This run uses the IHP SG13G2 PDK with a modified .lib file. The gates' delay, capacitance and power values were changed, so the results differ from those of the original IHP SG13G2. The other PDK files (.lef, .gds, wire RC) are unchanged.

**src/rtl/md_sched.sv**
```systemverilog
// Multiply/divide scheduler: tracks HI/LO unit occupancy and merges md/data stalls into one Stall.
// Optional stall statistics counter enabled by defining MD_STALL_STATS_EN.
`timescale 1ns/1ps
module md_sched #(
    parameter int MULT_CYCLES = 5,
    parameter int DIV_CYCLES  = 10
) (
    input  logic        clk,
    input  logic        reset,
    input  logic        E_start,
    input  logic        E_is_div,
    input  logic        D_md_use,
    input  logic        hz_stall,
    output logic        busy,
    output logic        md_done,
    output logic        Stall,
    output logic        E_flush,
    output logic [3:0]  cnt,
    output logic [31:0] stall_cycles
);

    typedef enum logic [1:0] {
        IDLE,
        MULT,
        DIV
    } state_t;

    state_t     state;
    state_t     state_next;
    logic [3:0] cnt_next;
    logic       md_stall;

    always_ff @(posedge clk or posedge reset) begin
        if (reset) begin
            state <= IDLE;
            cnt   <= 4'd0;
        end else begin
            state <= state_next;
            cnt   <= cnt_next;
        end
    end

    // A start arriving while the unit is occupied is dropped; the stall rule keeps it from happening.
    always_comb begin
        state_next = state;
        cnt_next   = cnt;
        case (state)
            IDLE: begin
                if (E_start) begin
                    if (E_is_div) begin
                        state_next = DIV;
                        cnt_next   = 4'(DIV_CYCLES);
                    end else begin
                        state_next = MULT;
                        cnt_next   = 4'(MULT_CYCLES);
                    end
                end
            end
            MULT, DIV: begin
                cnt_next = cnt - 4'd1;
                if (cnt == 4'd1) begin
                    state_next = IDLE;
                end
            end
            default: begin
                state_next = IDLE;
                cnt_next   = 4'd0;
            end
        endcase
    end

    assign busy     = (cnt != 4'd0);
    assign md_done  = (cnt == 4'd1);
    assign md_stall = D_md_use & (busy | E_start);
    assign Stall    = md_stall | hz_stall;
    assign E_flush  = Stall;

`ifdef MD_STALL_STATS_EN
    logic [31:0] stall_count;

    always_ff @(posedge clk or posedge reset) begin
        if (reset) begin
            stall_count <= 32'd0;
        end else if (Stall) begin
            stall_count <= stall_count + 32'd1;
        end
    end

    assign stall_cycles = stall_count;
`else
    assign stall_cycles = 32'h0;
`endif

endmodule

```
**config.mk**
```make
export PLATFORM = ihp-sg13g2
export DESIGN_NAME = md_sched
export DESIGN_NICKNAME = d
export VERILOG_FILES = /design/src/rtl/md_sched.sv
export SDC_FILE = /design/constraint.sdc
export NUM_CORES = 1
export LEC_CHECK = 0
export ABC_AREA = 1
export BUFFER_PORTS_ARGS = -buffer_cell sg13g2_buf_2
export CORE_AREA = 20 20 83 86
export CTS_CLUSTER_DIAMETER = 80
export CTS_CLUSTER_SIZE = 4
export DETAILED_ROUTE_END_ITERATION = 7
export DIE_AREA = 0 0 103 106
export LIB_FILES = /design/modified/sg13g2_stdcell_typ_1p20V_25C.lib
export SYNTH_ARGS = -nofsm -noshare
export SYNTH_HDL_FRONTEND = slang
export SYNTH_SLANG_ARGS = --single-unit
```
**constraint.sdc**
```tcl
create_clock -name clk -period 1.5 [get_ports clk]
set_input_delay 0.3 -clock clk [delete_from_list [all_inputs] [get_ports clk]]
set_output_delay 0.3 -clock clk [all_outputs]
set_load 0.02 [all_outputs]
```
**ihp-sg13g2_excerpts/config.mk**
```make
# Excerpt of ihp-sg13g2/config.mk
# A value set with ?= is a default, which the design's own settings replace.
export DONT_USE_CELLS += \
sg13g2_lgcp_1 \
sg13g2_sighold \
sg13g2_slgcp_1 \
sg13g2_dfrbp_2
export MIN_ROUTING_LAYER    ?= Metal2
export MAX_ROUTING_LAYER    ?= Metal5
```
**ihp-sg13g2_excerpts/tech.lef**
```lef
# Excerpt of ihp-sg13g2/lef/sg13g2_tech.lef
LAYER Metal2
  TYPE ROUTING ;
  DIRECTION VERTICAL ;
  PITCH 0.48 ;
  WIDTH 0.20 ;
END Metal2
LAYER Metal3
  TYPE ROUTING ;
  DIRECTION HORIZONTAL ;
  PITCH 0.42 ;
  WIDTH 0.20 ;
END Metal3
LAYER Metal4
  TYPE ROUTING ;
  DIRECTION VERTICAL ;
  PITCH 0.48 ;
  WIDTH 0.20 ;
END Metal4
LAYER Metal5
  TYPE ROUTING ;
  DIRECTION HORIZONTAL ;
  PITCH 0.42 ;
  WIDTH 0.20 ;
END Metal5
# Excerpt of ihp-sg13g2/lef/sg13g2_stdcell.lef
SITE CoreSite
  CLASS CORE ;
  SIZE 0.48 BY 3.78 ;
END CoreSite
```
**ihp-sg13g2_excerpts/setRC.tcl**
```tcl
# Excerpt of ihp-sg13g2/setRC.tcl
# Resistance in kohm and capacitance in pF, per um of wire. Final timing uses extracted values instead.
set_layer_rc -layer Metal2 -resistance 2.53519E-03 -capacitance 1.69121E-04
set_layer_rc -layer Metal3 -resistance 1.54329E-03 -capacitance 1.82832E-04
set_layer_rc -layer Metal4 -resistance 6.31424E-04 -capacitance 1.66454E-04
set_layer_rc -layer Metal5 -resistance 6.84051E-04 -capacitance 8.57431E-05
set_wire_rc -signal -resistance 2.07259E-03 -capacitance 1.73072E-04
set_wire_rc -clock -resistance 2.48603E-03 -capacitance 1.44812E-04
```
**ihp-sg13g2_excerpts/modified/cells.lib**
```liberty
/* modified .lib: these are not the original PDK's values */
/* Excerpt of the modified library that the flow read. It holds, for a selection of cell families,
   the type with the most instances after synthesis (run 1). It also covers part of the worst setup
   path after synthesis (run 1). Some of that path's arcs have their delay table, with only the
   index points near the path's slews and loads. Further tables are examples, with their first few
   index points only. Everything else is left out. */
/* /design/modified/sg13g2_stdcell_typ_1p20V_25C.lib (modified) */
library (sg13g2_stdcell_typ_1p20V_25C) {
  delay_model : table_lookup;
  capacitive_load_unit (1,pf);
  leakage_power_unit : "1pW";
  time_unit : "1ns";
  voltage_unit : "1V";
  input_threshold_pct_fall : 50;
  input_threshold_pct_rise : 50;
  nom_voltage : 1.2;
  output_threshold_pct_fall : 50;
  output_threshold_pct_rise : 50;
  slew_lower_threshold_pct_fall : 20;
  slew_lower_threshold_pct_rise : 20;
  slew_upper_threshold_pct_fall : 80;
  slew_upper_threshold_pct_rise : 80;
  power_lut_template (POWER_7x7ds1) {
    variable_1 : input_transition_time;
    variable_2 : total_output_net_capacitance;
  }
  lu_table_template (TIMING_DELAY_7x7ds1) {
    variable_1 : input_net_transition;
    variable_2 : total_output_net_capacitance;
  }
  power_lut_template (passive_POWER_7x1ds1) {
    variable_1 : input_transition_time;
  }
  cell (sg13g2_a21oi_1) {
    area : 9.072;
    cell_leakage_power : 170.571;
    pin (Y) {
      direction : "output";
      function : "!((A1*A2)+B1)";
      timing () {
        related_pin : "A1";
        timing_sense : negative_unate;
        timing_type : combinational;
        cell_rise (TIMING_DELAY_7x7ds1) {
          index_1 ("0.0186, 0.0966");
          index_2 ("0.001, 0.0234");
          values ( \
            "0.0436265, 0.166194", \
            "0.0675625, 0.196381" \
          );
        }
      }
    }
    pin (A1) {
      direction : "input";
      capacitance : 0.00262211;
    }
    pin (A2) {
      direction : "input";
      capacitance : 0.00265306;
    }
    pin (B1) {
      direction : "input";
      capacitance : 0.00250411;
    }
  }
  cell (sg13g2_and2_1) {
    area : 9.072;
    cell_leakage_power : 152.747;
    pin (X) {
      direction : "output";
      function : "(A*B)";
      timing () {
        related_pin : "A";
        timing_sense : positive_unate;
        timing_type : combinational;
        cell_rise (TIMING_DELAY_7x7ds1) {
          index_1 ("0.0186, 0.0966");
          index_2 ("0.001, 0.0234, 0.039");
          values ( \
            "0.0377896, 0.0769967, 0.101907", \
            "0.0561377, 0.0958996, 0.120767" \
          );
        }
      }
    }
    pin (A) {
      direction : "input";
      capacitance : 0.00216118;
    }
    pin (B) {
      direction : "input";
      capacitance : 0.0021557;
    }
  }
  cell (sg13g2_buf_1) {
    area : 7.2576;
    cell_leakage_power : 88.2536;
    pin (X) {
      direction : "output";
      function : "A";
      timing () {
        related_pin : "A";
        timing_sense : positive_unate;
        timing_type : combinational;
        cell_fall (TIMING_DELAY_7x7ds1) {
          index_1 ("0.0186, 0.0966, 0.174");
          index_2 ("0.001, 0.0234, 0.039");
          values ( \
            "0.0526983, 0.107891, 0.142774", \
            "0.0854813, 0.142136, 0.177085", \
            "0.105421, 0.163464, 0.198522" \
          );
        }
      }
      internal_power () {
        related_pin : "A";
        rise_power (POWER_7x7ds1) {
          index_1 ("0.0186, 0.0966");
          index_2 ("0.001, 0.0234");
          values ( \
            "0.00600014, 0.00643064", \
            "0.0057152, 0.00606807" \
          );
        }
      }
    }
    pin (A) {
      direction : "input";
      capacitance : 0.00199178;
    }
  }
  cell (sg13g2_dfrbpq_1) {
    area : 48.9888;
    cell_leakage_power : 750.459;
    pin (Q) {
      direction : "output";
      function : "IQ";
      timing () {
        related_pin : "CLK";
        timing_sense : non_unate;
        timing_type : rising_edge;
        cell_rise (TIMING_DELAY_7x7ds1) {
          index_1 ("0.0186, 0.0966, 0.174");
          index_2 ("0.001, 0.0234, 0.039");
          values ( \
            "0.110982, 0.157305, 0.188059", \
            "0.137657, 0.184388, 0.215225", \
            "0.155882, 0.202527, 0.233356" \
          );
        }
      }
    }
    pin (CLK) {
      direction : "input";
      capacitance : 0.00218805;
      internal_power () {
        rise_power (passive_POWER_7x1ds1) {
          index_1 ("0.0186, 0.0966");
          values ( \
            "0.00817463, 0.00788877" \
          );
        }
      }
    }
    pin (D) {
      direction : "input";
      capacitance : 0.0011215;
    }
    pin (RESET_B) {
      direction : "input";
      capacitance : 0.00401846;
    }
    ff (IQ,IQN) {
      clear : "RESET_B'";
      clocked_on : "CLK";
      next_state : "D";
    }
  }
  cell (sg13g2_inv_1) {
    area : 5.4432;
    cell_leakage_power : 93.8748;
    pin (Y) {
      direction : "output";
      function : "!(A)";
      timing () {
        related_pin : "A";
        timing_sense : negative_unate;
        timing_type : combinational;
        cell_rise (TIMING_DELAY_7x7ds1) {
          index_1 ("0.0186, 0.0966");
          index_2 ("0.001, 0.0234, 0.039");
          values ( \
            "0.0187139, 0.0772562, 0.116605", \
            "0.0362484, 0.115915, 0.156831" \
          );
        }
      }
    }
    pin (A) {
      direction : "input";
      capacitance : 0.00243733;
    }
  }
  cell (sg13g2_nand2_1) {
    area : 7.2576;
    cell_leakage_power : 98.3072;
    pin (Y) {
      direction : "output";
      function : "!(A*B)";
      timing () {
        related_pin : "A";
        timing_sense : negative_unate;
        timing_type : combinational;
        cell_rise (TIMING_DELAY_7x7ds1) {
          index_1 ("0.0186, 0.0966");
          index_2 ("0.001, 0.0234");
          values ( \
            "0.0143123, 0.054722", \
            "0.0275345, 0.0815932" \
          );
        }
      }
      internal_power () {
        related_pin : "B";
        rise_power (POWER_7x7ds1) {
          index_1 ("0.0186, 0.0966, 0.174");
          index_2 ("0.001, 0.0234");
          values ( \
            "0.00172634, 0.00185691", \
            "0.00159133, 0.00173643", \
            "0.00169429, 0.00168186" \
          );
        }
      }
    }
    pin (A) {
      direction : "input";
      capacitance : 0.00288593;
    }
    pin (B) {
      direction : "input";
      capacitance : 0.00297812;
    }
  }
  cell (sg13g2_nand2b_1) {
    area : 9.072;
    pin (Y) {
      direction : "output";
      function : "!(!A_N*B)";
      timing () {
        related_pin : "B";
        timing_sense : negative_unate;
        timing_type : combinational;
        cell_fall (TIMING_DELAY_7x7ds1) {
          index_1 ("0.0186, 0.0966, 0.174");
          index_2 ("0.001, 0.0234");
          values ( \
            "0.0238489, 0.0834788", \
            "0.0385365, 0.105819", \
            "0.0475183, 0.125264" \
          );
        }
      }
    }
    pin (A_N) {
      direction : "input";
      capacitance : 0.00224218;
    }
    pin (B) {
      direction : "input";
      capacitance : 0.00302537;
    }
  }
  cell (sg13g2_nand3_1) {
    area : 9.072;
    pin (Y) {
      direction : "output";
      function : "!(A*B*C)";
      timing () {
        related_pin : "C";
        timing_sense : negative_unate;
        timing_type : combinational;
        cell_fall (TIMING_DELAY_7x7ds1) {
          index_1 ("0.0186, 0.0966, 0.174");
          index_2 ("0.001, 0.0234, 0.039");
          values ( \
            "0.0360052, 0.121283, 0.179829", \
            "0.0522225, 0.140971, 0.19983", \
            "0.0629301, 0.157615, 0.21725" \
          );
        }
      }
    }
    pin (A) {
      direction : "input";
      capacitance : 0.00287977;
    }
    pin (B) {
      direction : "input";
      capacitance : 0.00300949;
    }
    pin (C) {
      direction : "input";
      capacitance : 0.00297917;
    }
  }
  cell (sg13g2_nor2_1) {
    area : 7.2576;
    cell_leakage_power : 108.63;
    pin (Y) {
      direction : "output";
      function : "!(A+B)";
      timing () {
        related_pin : "A";
        timing_sense : negative_unate;
        timing_type : combinational;
        cell_rise (TIMING_DELAY_7x7ds1) {
          index_1 ("0.0186, 0.0966");
          index_2 ("0.001, 0.0234, 0.039");
          values ( \
            "0.0356557, 0.146979, 0.223292", \
            "0.055769, 0.173434, 0.250003" \
          );
        }
      }
    }
    pin (A) {
      direction : "input";
      capacitance : 0.00297987;
    }
    pin (B) {
      direction : "input";
      capacitance : 0.00286068;
    }
  }
  cell (sg13g2_o21ai_1) {
    area : 9.072;
    cell_leakage_power : 160.833;
    pin (Y) {
      direction : "output";
      function : "!((A1+A2)*B1)";
      timing () {
        related_pin : "A1";
        timing_sense : negative_unate;
        timing_type : combinational;
        cell_rise (TIMING_DELAY_7x7ds1) {
          index_1 ("0.0186, 0.0966");
          index_2 ("0.001, 0.0234, 0.039");
          values ( \
            "0.0574837, 0.192319, 0.284646", \
            "0.0819995, 0.220188, 0.312758" \
          );
        }
      }
    }
    pin (A1) {
      direction : "input";
      capacitance : 0.00387728;
    }
    pin (A2) {
      direction : "input";
      capacitance : 0.00384169;
    }
    pin (B1) {
      direction : "input";
      capacitance : 0.00369107;
    }
  }
  cell (sg13g2_tielo) {
    area : 7.2576;
    cell_leakage_power : 67.6822;
    pin (L_LO) {
      direction : "output";
      function : "0";
    }
  }
  cell (sg13g2_xor2_1) {
    area : 14.5152;
    cell_leakage_power : 266.136;
    pin (X) {
      direction : "output";
      function : "(A^B)";
      timing () {
        related_pin : "A";
        timing_sense : non_unate;
        timing_type : combinational;
        cell_rise (TIMING_DELAY_7x7ds1) {
          index_1 ("0.0186, 0.0966");
          index_2 ("0.001, 0.0234");
          values ( \
            "0.0458064, 0.14872", \
            "0.0681249, 0.174538" \
          );
        }
      }
    }
    pin (A) {
      direction : "input";
      capacitance : 0.00649216;
    }
    pin (B) {
      direction : "input";
      capacitance : 0.00580324;
    }
  }
}
```
# results with the modified .lib
# Use of the excerpt's cells after synthesis (run 1)
[synth_cells_by_type] lib_cell="buf_1" n=33 area_um2=239.5
[synth_cells_by_type] lib_cell="nand2_1" n=22 area_um2=159.7
[synth_cells_by_type] lib_cell="inv_1" n=13 area_um2=70.8
[synth_cells_by_type] lib_cell="dfrbpq_1" n=6 area_um2=293.9
[synth_cells_by_type] lib_cell="nand3_1" n=4 area_um2=36.3
[synth_cells_by_type] lib_cell="a21oi_1" n=2 area_um2=18.1
[synth_cells_by_type] lib_cell="and2_1" n=2 area_um2=18.1
[synth_cells_by_type] lib_cell="nand2b_1" n=2 area_um2=18.1
[synth_cells_by_type] lib_cell="o21ai_1" n=2 area_um2=18.1
[synth_cells_by_type] lib_cell="nor2_1" n=2 area_um2=14.5
[synth_cells_by_type] lib_cell="xor2_1" n=1 area_um2=14.5
[synth_cells_by_type] lib_cell="tielo" n=1 area_um2=7.3
[synth_cells_by_type] lib_cell="types not in the excerpt (2)" n=4 area_um2=49.0
[synth_cells_by_type] lib_cell="all cells" n=94 area_um2=958.0

# Worst setup path after synthesis (run 1), arc by arc
# Ideal clock, no wire load.
[synth_path_start] path_type="input -> output" port_arrival_ns=0.3000
[synth_path_arcs] lib_cell="inv_1" pins="A to Y" edge_in_out="fall to rise" input_slew_ns=0.0000 fanout=3 load_pF=0.0112 arc_delay_ns=0.0389 out_arrival_ns=0.3389
[synth_path_arcs] lib_cell="nand3_1" pins="C to Y" edge_in_out="rise to fall" input_slew_ns=0.0452 fanout=1 load_pF=0.0028 arc_delay_ns=0.0486 out_arrival_ns=0.3876
[synth_path_arcs] lib_cell="nand2_1" pins="A to Y" edge_in_out="fall to rise" input_slew_ns=0.0340 fanout=1 load_pF=0.0031 arc_delay_ns=0.0210 out_arrival_ns=0.4086
[synth_path_arcs] lib_cell="nand2b_1" pins="B to Y" edge_in_out="rise to fall" input_slew_ns=0.0164 fanout=2 load_pF=0.0220 arc_delay_ns=0.0791 out_arrival_ns=0.4877
[synth_path_arcs] lib_cell="buf_1" pins="A to X" edge_in_out="fall to fall" input_slew_ns=0.0856 fanout=1 load_pF=0.0200 arc_delay_ns=0.1288 out_arrival_ns=0.6164
[synth_capture] arrival_time_ns=0.6164 required_ns=1.2000 slack_ns=0.5836

# results with the modified .lib
==> flow_summary.json, run 1 <==
{
  "status": "finished clean",
  "clock_path_buffers": 2,
  "r2r_end": "state[1]",
  "die_area_sq_um": 10900,
  "drv.max_cap_violation_count": 0,
  "cell_rows": 16,
  "total_leakage_power_nw": 198,
  "cts-buffers-inserted": 3,
  "max_freq_ghz": 1.04,
  "setup.reg_to_reg.worst_slack_ns": 0.95,
  "timing.critical_path.required_ns": 1.20,
  "category_of_the_most_critical_setup_path": "reg2out",
  "antenna_found_initial": 0,
  "post_layout_nonfiller_instances": 108,
  "routabilityCongestion": 0.582,
  "largest_net_degree_at_the_start_of_global_routing": 7,
  "drv_slew": 0,
  "floorplan.initialDensity_pct": 25.4,
  "finish.utilization_pct": 28.8,
  "cts_root_buffer": "buf_2",
  "floorplan.die.width_um": 103,
  "grt_setup_unrepaired": "no",
  "mean_post_synth_cell_area_sq_um": 10.2,
  "areaGrowthSynthToFinish_pct": 13.6,
  "finalClockSkew_ns": 0.00271,
  "synth_seq_area_share_pct": 30.7,
  "yosysWarningCount": 1,
  "synth.ff_latch_count": 6,
  "whs_ns": 0.230,
  "worst-endpoint-arrival_ns": 0.66,
  "nWellTaps": 0,
  "metal2_usage_pct": 6.48,
  "detail_route.wirelength_um": 2240,
  "numnets_final": 116,
  "detailed_router_s_first_iteration_violation_count": 18,
  "crit_start": "cnt[1]",
  "cts.sinks": 6,
  "path_clk_slew_ns": 0.04,
  "critPathCaptureType": "output pin",
  "grt_use_total_pct": 2.88,
  "antenna_cells": 0,
  "vias": 445,
  "number_of_max_fanout_violations_in_the_final_report": 0,
  "post_cts_resized": 0,
  "globalRoute.busiestLayer": "Metal2",
  "largest_fanout_on_the_critical_path": 4,
  "place.port_buffers": 13,
  "via_per_inst": 4.12,
  "netlist-cell-type-count": 14,
  "drc": 0,
  "cts_tree": "built",
  "detail_route.wl_per_cell_um": 20.8,
  "mappedNetlistArea_sq_um": 958,
  "vdd.ir_drop.worst_mv": 4.67,
  "slew_headroom_pct": 93.8,
  "core_region_area_sq_um": 3770,
  "finalCritPeriodShare_pct": 63.8,
  "grt_pass1_vias": 457,
  "r2r.worst_path.cells": 5,
  "final_period_minus_worst_setup_slack_ns": 0.957,
  "cts_setup_buffers": 0,
  "design_power_total_mw": 0.795,
  "clock_tree.htree_level_count": 1,
  "worst_setup_sp_type": "register",
  "dr.pass1.iters": 3,
  "clk_latency_ns": 0.14,
  "final_count_of_hold_timing_violations": 0,
  "cts.hold.buffers_added": 0,
  "setup-tns-final_ns": 0,
  "critical_path.reg2reg.startpoint": "state[1]",
  "gr-total-overflow": 0,
  "setup_violations": 0,
  "routed_antenna_nets": 0,
  "fp.dieH_um": 106,
  "synth_cells": 94,
  "numPlacedInstances": 105,
  "post-dp-hpwl_um": 1960,
  "tightestPinTransition_ns": 0.156,
  "power-per-cell-area_nw_per_um2": 731,
  "hold_class": "reg2reg",
  "grt_first_pass_wirelength_um": 3160,
  "globalRoutemetal3Util_pct": 5.20,
  "global_route.usage.metal4_pct": 0,
  "layout-drive-gt1-share_pct": 15.7,
  "critical_path.endpoint": "E_flush",
  "design.portCount": 46
}
## critical path: stages (launching register included)
cell and delay (ns):
dfrbpq_1 0.14, nor2_1 0.07, nand2_1 0.06, inv_1 0.04, nand3_1 0.04, nand2_1 0.02, nand2b_1 0.04, buf_2 0.10
## Yosys cell counts
library cell | number | area, sq um
nand2b_1 | 2 | 18.1
nand3_1 | 4 | 36.3
tielo | 1 | 7.26
a21oi_1 | 2 | 18.1
o21ai_1 | 2 | 18.1
nand2_1 | 22 | 160
xor2_1 | 1 | 14.5
nor3_2 | 1 | 16.3
nand4_1 | 3 | 32.7
nor2_1 | 2 | 14.5
buf_1 | 33 | 240
dfrbpq_1 | 6 | 294
and2_1 | 2 | 18.1
inv_1 | 13 | 70.8
## through the flow
step | setup slack [ns] | instance area [sq um]
5_1_grt | 0.463 | 1090
4_1_cts | 0.526 | 1090
6_report | 0.543 | 1090
3_3_place_gp | 0.568 | 1060
3_5_place_dp | 0.553 | 1060
2_1_floorplan | 0.584 | 1180
## layout make-up
type / instances / area [sq um]
clock buffers: 3 / 27.2
flip-flops and latches: 6 / 294
repair buffers: 13 / 118
inverters: 13 / 70.8
fillers: 269 / 2690
multi-input cells: 41 / 347
tie cells: 32 / 232
## placed cells by master, fill, tap and decap left out
| cell | n |
|---|---|
| nand2_1 | 22 |
| buf_2 | 16 |
| nand4_1 | 3 |
| nor2_1 | 2 |
| tielo | 32 |
| o21ai_1 | 2 |
| nand3_1 | 4 |
| inv_1 | 13 |
| nand2b_1 | 2 |
| a21oi_1 | 2 |
| and2_1 | 2 |
| nor3_2 | 1 |
| dfrbpq_1 | 6 |
| xor2_1 | 1 |
## registers in the layout (all words and copies together) (netlist names)
| name | flops |
|---|---|
| cnt | 4 |
| state | 2 |
## worst min-delay path by stage
stage,endpoint,slack [ns],depth (start not counted),from
floorplan,state[0],0.21,2,state[0]
detailed placement,state[0],0.22,2,state[0]
global placement,state[0],0.22,2,state[0]
global route,state[0],0.25,2,state[0]
CTS,state[0],0.23,2,state[0]
finish,state[0],0.23,2,state[0]
## cells by family after synthesis
family / after synthesis / synth area share [%]
other: 1 / 0.758
AO/OA/AOI/OAI: 4 / 3.79
buffers and inverters: 46 / 32.4
XOR/XNOR: 1 / 1.52
AND/OR/NAND/NOR: 36 / 30.9
flip-flops: 6 / 30.7
## where the power goes
group          switching [mW]  total [mW]  internal [mW]
clock                  0.0313      0.0726         0.0411
combinational           0.275       0.421          0.146
sequential             0.0516       0.302          0.251
total                   0.358       0.795          0.438
## routing by layer
metal,vias up,routed length [um]
Metal5,-,0
Metal4,0,17
Metal1,256,-
Metal3,4,1080
Metal2,185,1150
No activity file was read; power rests on OpenSTA's default activity.
==> run 2, diff against run 1 <==
==> constraint.sdc (replaced) <==
create_clock -name clk -period 0.8 [get_ports clk]
set_input_delay 0.16 -clock clk [delete_from_list [all_inputs] [get_ports clk]]
set_output_delay 0.16 -clock clk [all_outputs]
set_load 0.02 [all_outputs]
# results with the modified .lib
==> run 2 against run 1 <==
  * The run now ends with setup timing unresolved
  * Combinational power is 120% higher
  * Largest cell class unchanged
  * Setup slack worse by 0.55 ns
  * Cell count is 6.5% higher
==> flow_summary.json, run 2 (synthesis results as in run 1) <==
{
  "status": "finished with violations",
  "failing_checks": "setup timing",
  "hold_class": "in2reg",
  "largest_registers": "cnt (4), state (2)",
  "largest_fanout_on_the_critical_path": 4,
  "cts.sinks": 6,
  "fp.dieH_um": 106,
  "slew_headroom_pct": 93.8,
  "nWellTaps": 0,
  "largest_net_degree_at_the_start_of_global_routing": 7,
  "power-per-cell-area_nw_per_um2": 1390,
  "drc": 0,
  "drv_slew": 0,
  "grt_setup_unrepaired": "yes",
  "category_of_the_most_critical_setup_path": "reg2out",
  "grt_pass1_vias": 489,
  "total_leakage_power_nw": 192,
  "number_of_max_fanout_violations_in_the_final_report": 0,
  "worst_setup_sp_type": "register",
  "regMostFlops": "cnt",
  "final_count_of_hold_timing_violations": 0,
  "tightestPinTransition_ns": 0.154,
  "cts_tree": "built",
  "p_clk_share_pct": 8.2,
  "grt_use_total_pct": 2.97,
  "post_layout_inst_area_sq_um": 1190,
  "routabilityCongestion": 0.588,
  "antenna_cells": 0,
  "routed_antenna_nets": 0,
  "final_period_minus_worst_setup_slack_ns": 0.809,
  "areaGrowthSynthToFinish_pct": 23.9,
  "post_layout_nonfiller_instances": 115,
  "vias": 494,
  "postPlaceCellArea_sq_um": 1060,
  "finalCritPeriodShare_pct": 101,
  "floorplan.die.width_um": 103,
  "numPlacedInstances": 105,
  "p_int_mw": 0.902,
  "via_per_inst": 4.30,
  "sequentialPowerShare_pct": 35.5,
  "design_power_total_mw": 1.65,
  "dr.pass1.iters": 4,
  "post-dp-hpwl_um": 2010,
  "clk_latency_ns": 0.14,
  "dp_slack_ns": 0.129,
  "timing.final.ws_setup_ns": -0.00902,
  "numnets_final": 123,
  "detail_route.wirelength_um": 2490,
  "critPathCaptureType": "output pin",
  "clock_tree.htree_level_count": 1,
  "die_area_sq_um": 10900,
  "metal4WireLength_um": 64,
  "finalClockSkew_ns": 0.00275,
  "worst-endpoint-arrival_ns": 0.65,
  "grt_first_pass_wirelength_um": 3330,
  "place.port_buffers": 13,
  "timing.critical_path.required_ns": 0.64,
  "setup_violations": 2,
  "design.portCount": 46,
  "wirelength_metal2_um": 1280,
  "dr_wl_metal3_um": 1140,
  "layout-drive-gt1-share_pct": 20.0,
  "swShare_pct": 45.2,
  "p_sw_mw": 0.743,
  "max_freq_ghz": 1.24,
  "setup-tns-final_ns": -0.0172,
  "drv.max_cap_violation_count": 0,
  "detailed_router_s_first_iteration_violation_count": 32,
  "largest_reg_flops": 4,
  "clock_path_buffers": 2,
  "antenna_found_initial": 0,
  "vdd.ir_drop.worst_mv": 13.3,
  "final_cell_mix": "tielo (32), nand2_1 (21), buf_2 (14), inv_1 (11), buf_1 (7)",
  "cts_root_buffer": "buf_2",
  "combPwrFrac_pct": 56.3,
  "path_clk_slew_ns": 0.04,
  "gr-total-overflow": 0,
  "core_region_area_sq_um": 3770,
  "cts-buffers-inserted": 3,
  "cell_rows": 16,
  "floorplan.initialDensity_pct": 25.4,
  "detail_route.wl_per_cell_um": 21.6,
  "layout_commonest_cell": "tielo"
}
## run 2: cell count changes in the layout (fill, tap and decap cells not counted), moves of 2 or more
| cell | previous run | this run |
|---|---|---|
| buf_1 | 0 | 7 |
| dfrbpq_1 | 6 | 4 |
| inv_1 | 13 | 11 |
| dfrbpq_2 | 0 | 2 |
| buf_8 | 0 | 2 |
| buf_2 | 16 | 14 |
## run 2: critical path, stage by stage, from the launching register on
cell,delay [ns]
dfrbpq_2,0.14
nor2_2,0.07
nand2_2,0.04
inv_2,0.03
nand3_1,0.04
nand2_1,0.02
nand2b_1,0.07
buf_8,0.10
## run 2: final timing paths
path                          start       end  slack (ns)  cells after the start
setup / recovery             cnt[0]   E_flush      -0.009                      7
setup reg to reg           state[0]    cnt[3]        0.26                      4
hold reg to reg            state[1]  state[1]        0.23                      2
hold / removal             E_is_div  state[1]        0.17                      3
max in group asynchronous     reset    cnt[2]        0.51                      2
min in group asynchronous     reset    cnt[0]        0.27                      2
## run 2: power by group through the flow
stage                     logic, mW  registers, mW  clock network (mW)
after detailed placement      0.791          0.572                   0
final                         0.926          0.585               0.135
after global placement        0.774          0.566                   0
after CTS                     0.798          0.584               0.140
after global routing           1.04          0.598               0.150
after floorplan               0.542          0.609                   0
## run 2: through the flow
step           hold WS, ns  utilization, %
3_5_place_dp         0.226            28.1
3_3_place_gp         0.222            28.1
2_1_floorplan        0.206               -
5_1_grt              0.179            31.4
6_report             0.173            31.4
4_1_cts              0.174            29.1
## run 2: metal layers
| metal | part of all wire (%) | vias to the layer above | global-route usage [%] |
|---|---|---|---|
| Metal5 | 0 | - | 0 |
| Metal4 | 2.6 | 0 | 0 |
| Metal3 | 46 | 14 | 5.30 |
| Metal2 | 52 | 213 | 6.76 |
| Metal1 | - | 267 | - |
## run 2: cell type report
| class | instances | area (sq um) |
|---|---|---|
| Tie cell | 32 | 232 |
| Fill cell | 265 | 2590 |
| Clock buffer | 3 | 27.2 |
| Inverter | 13 | 78.0 |
| Multi-Input combinational cell | 41 | 354 |
| Timing Repair Buffer | 20 | 198 |
| Sequential cell | 6 | 298 |
## run 2: timing repair
item                                    CTS  global route
gates resized for setup                   4             5
setup buffers                             0             7
endpoints found under the setup margin    2             2
hold buffers                              0             0
pin swaps                                 0             1
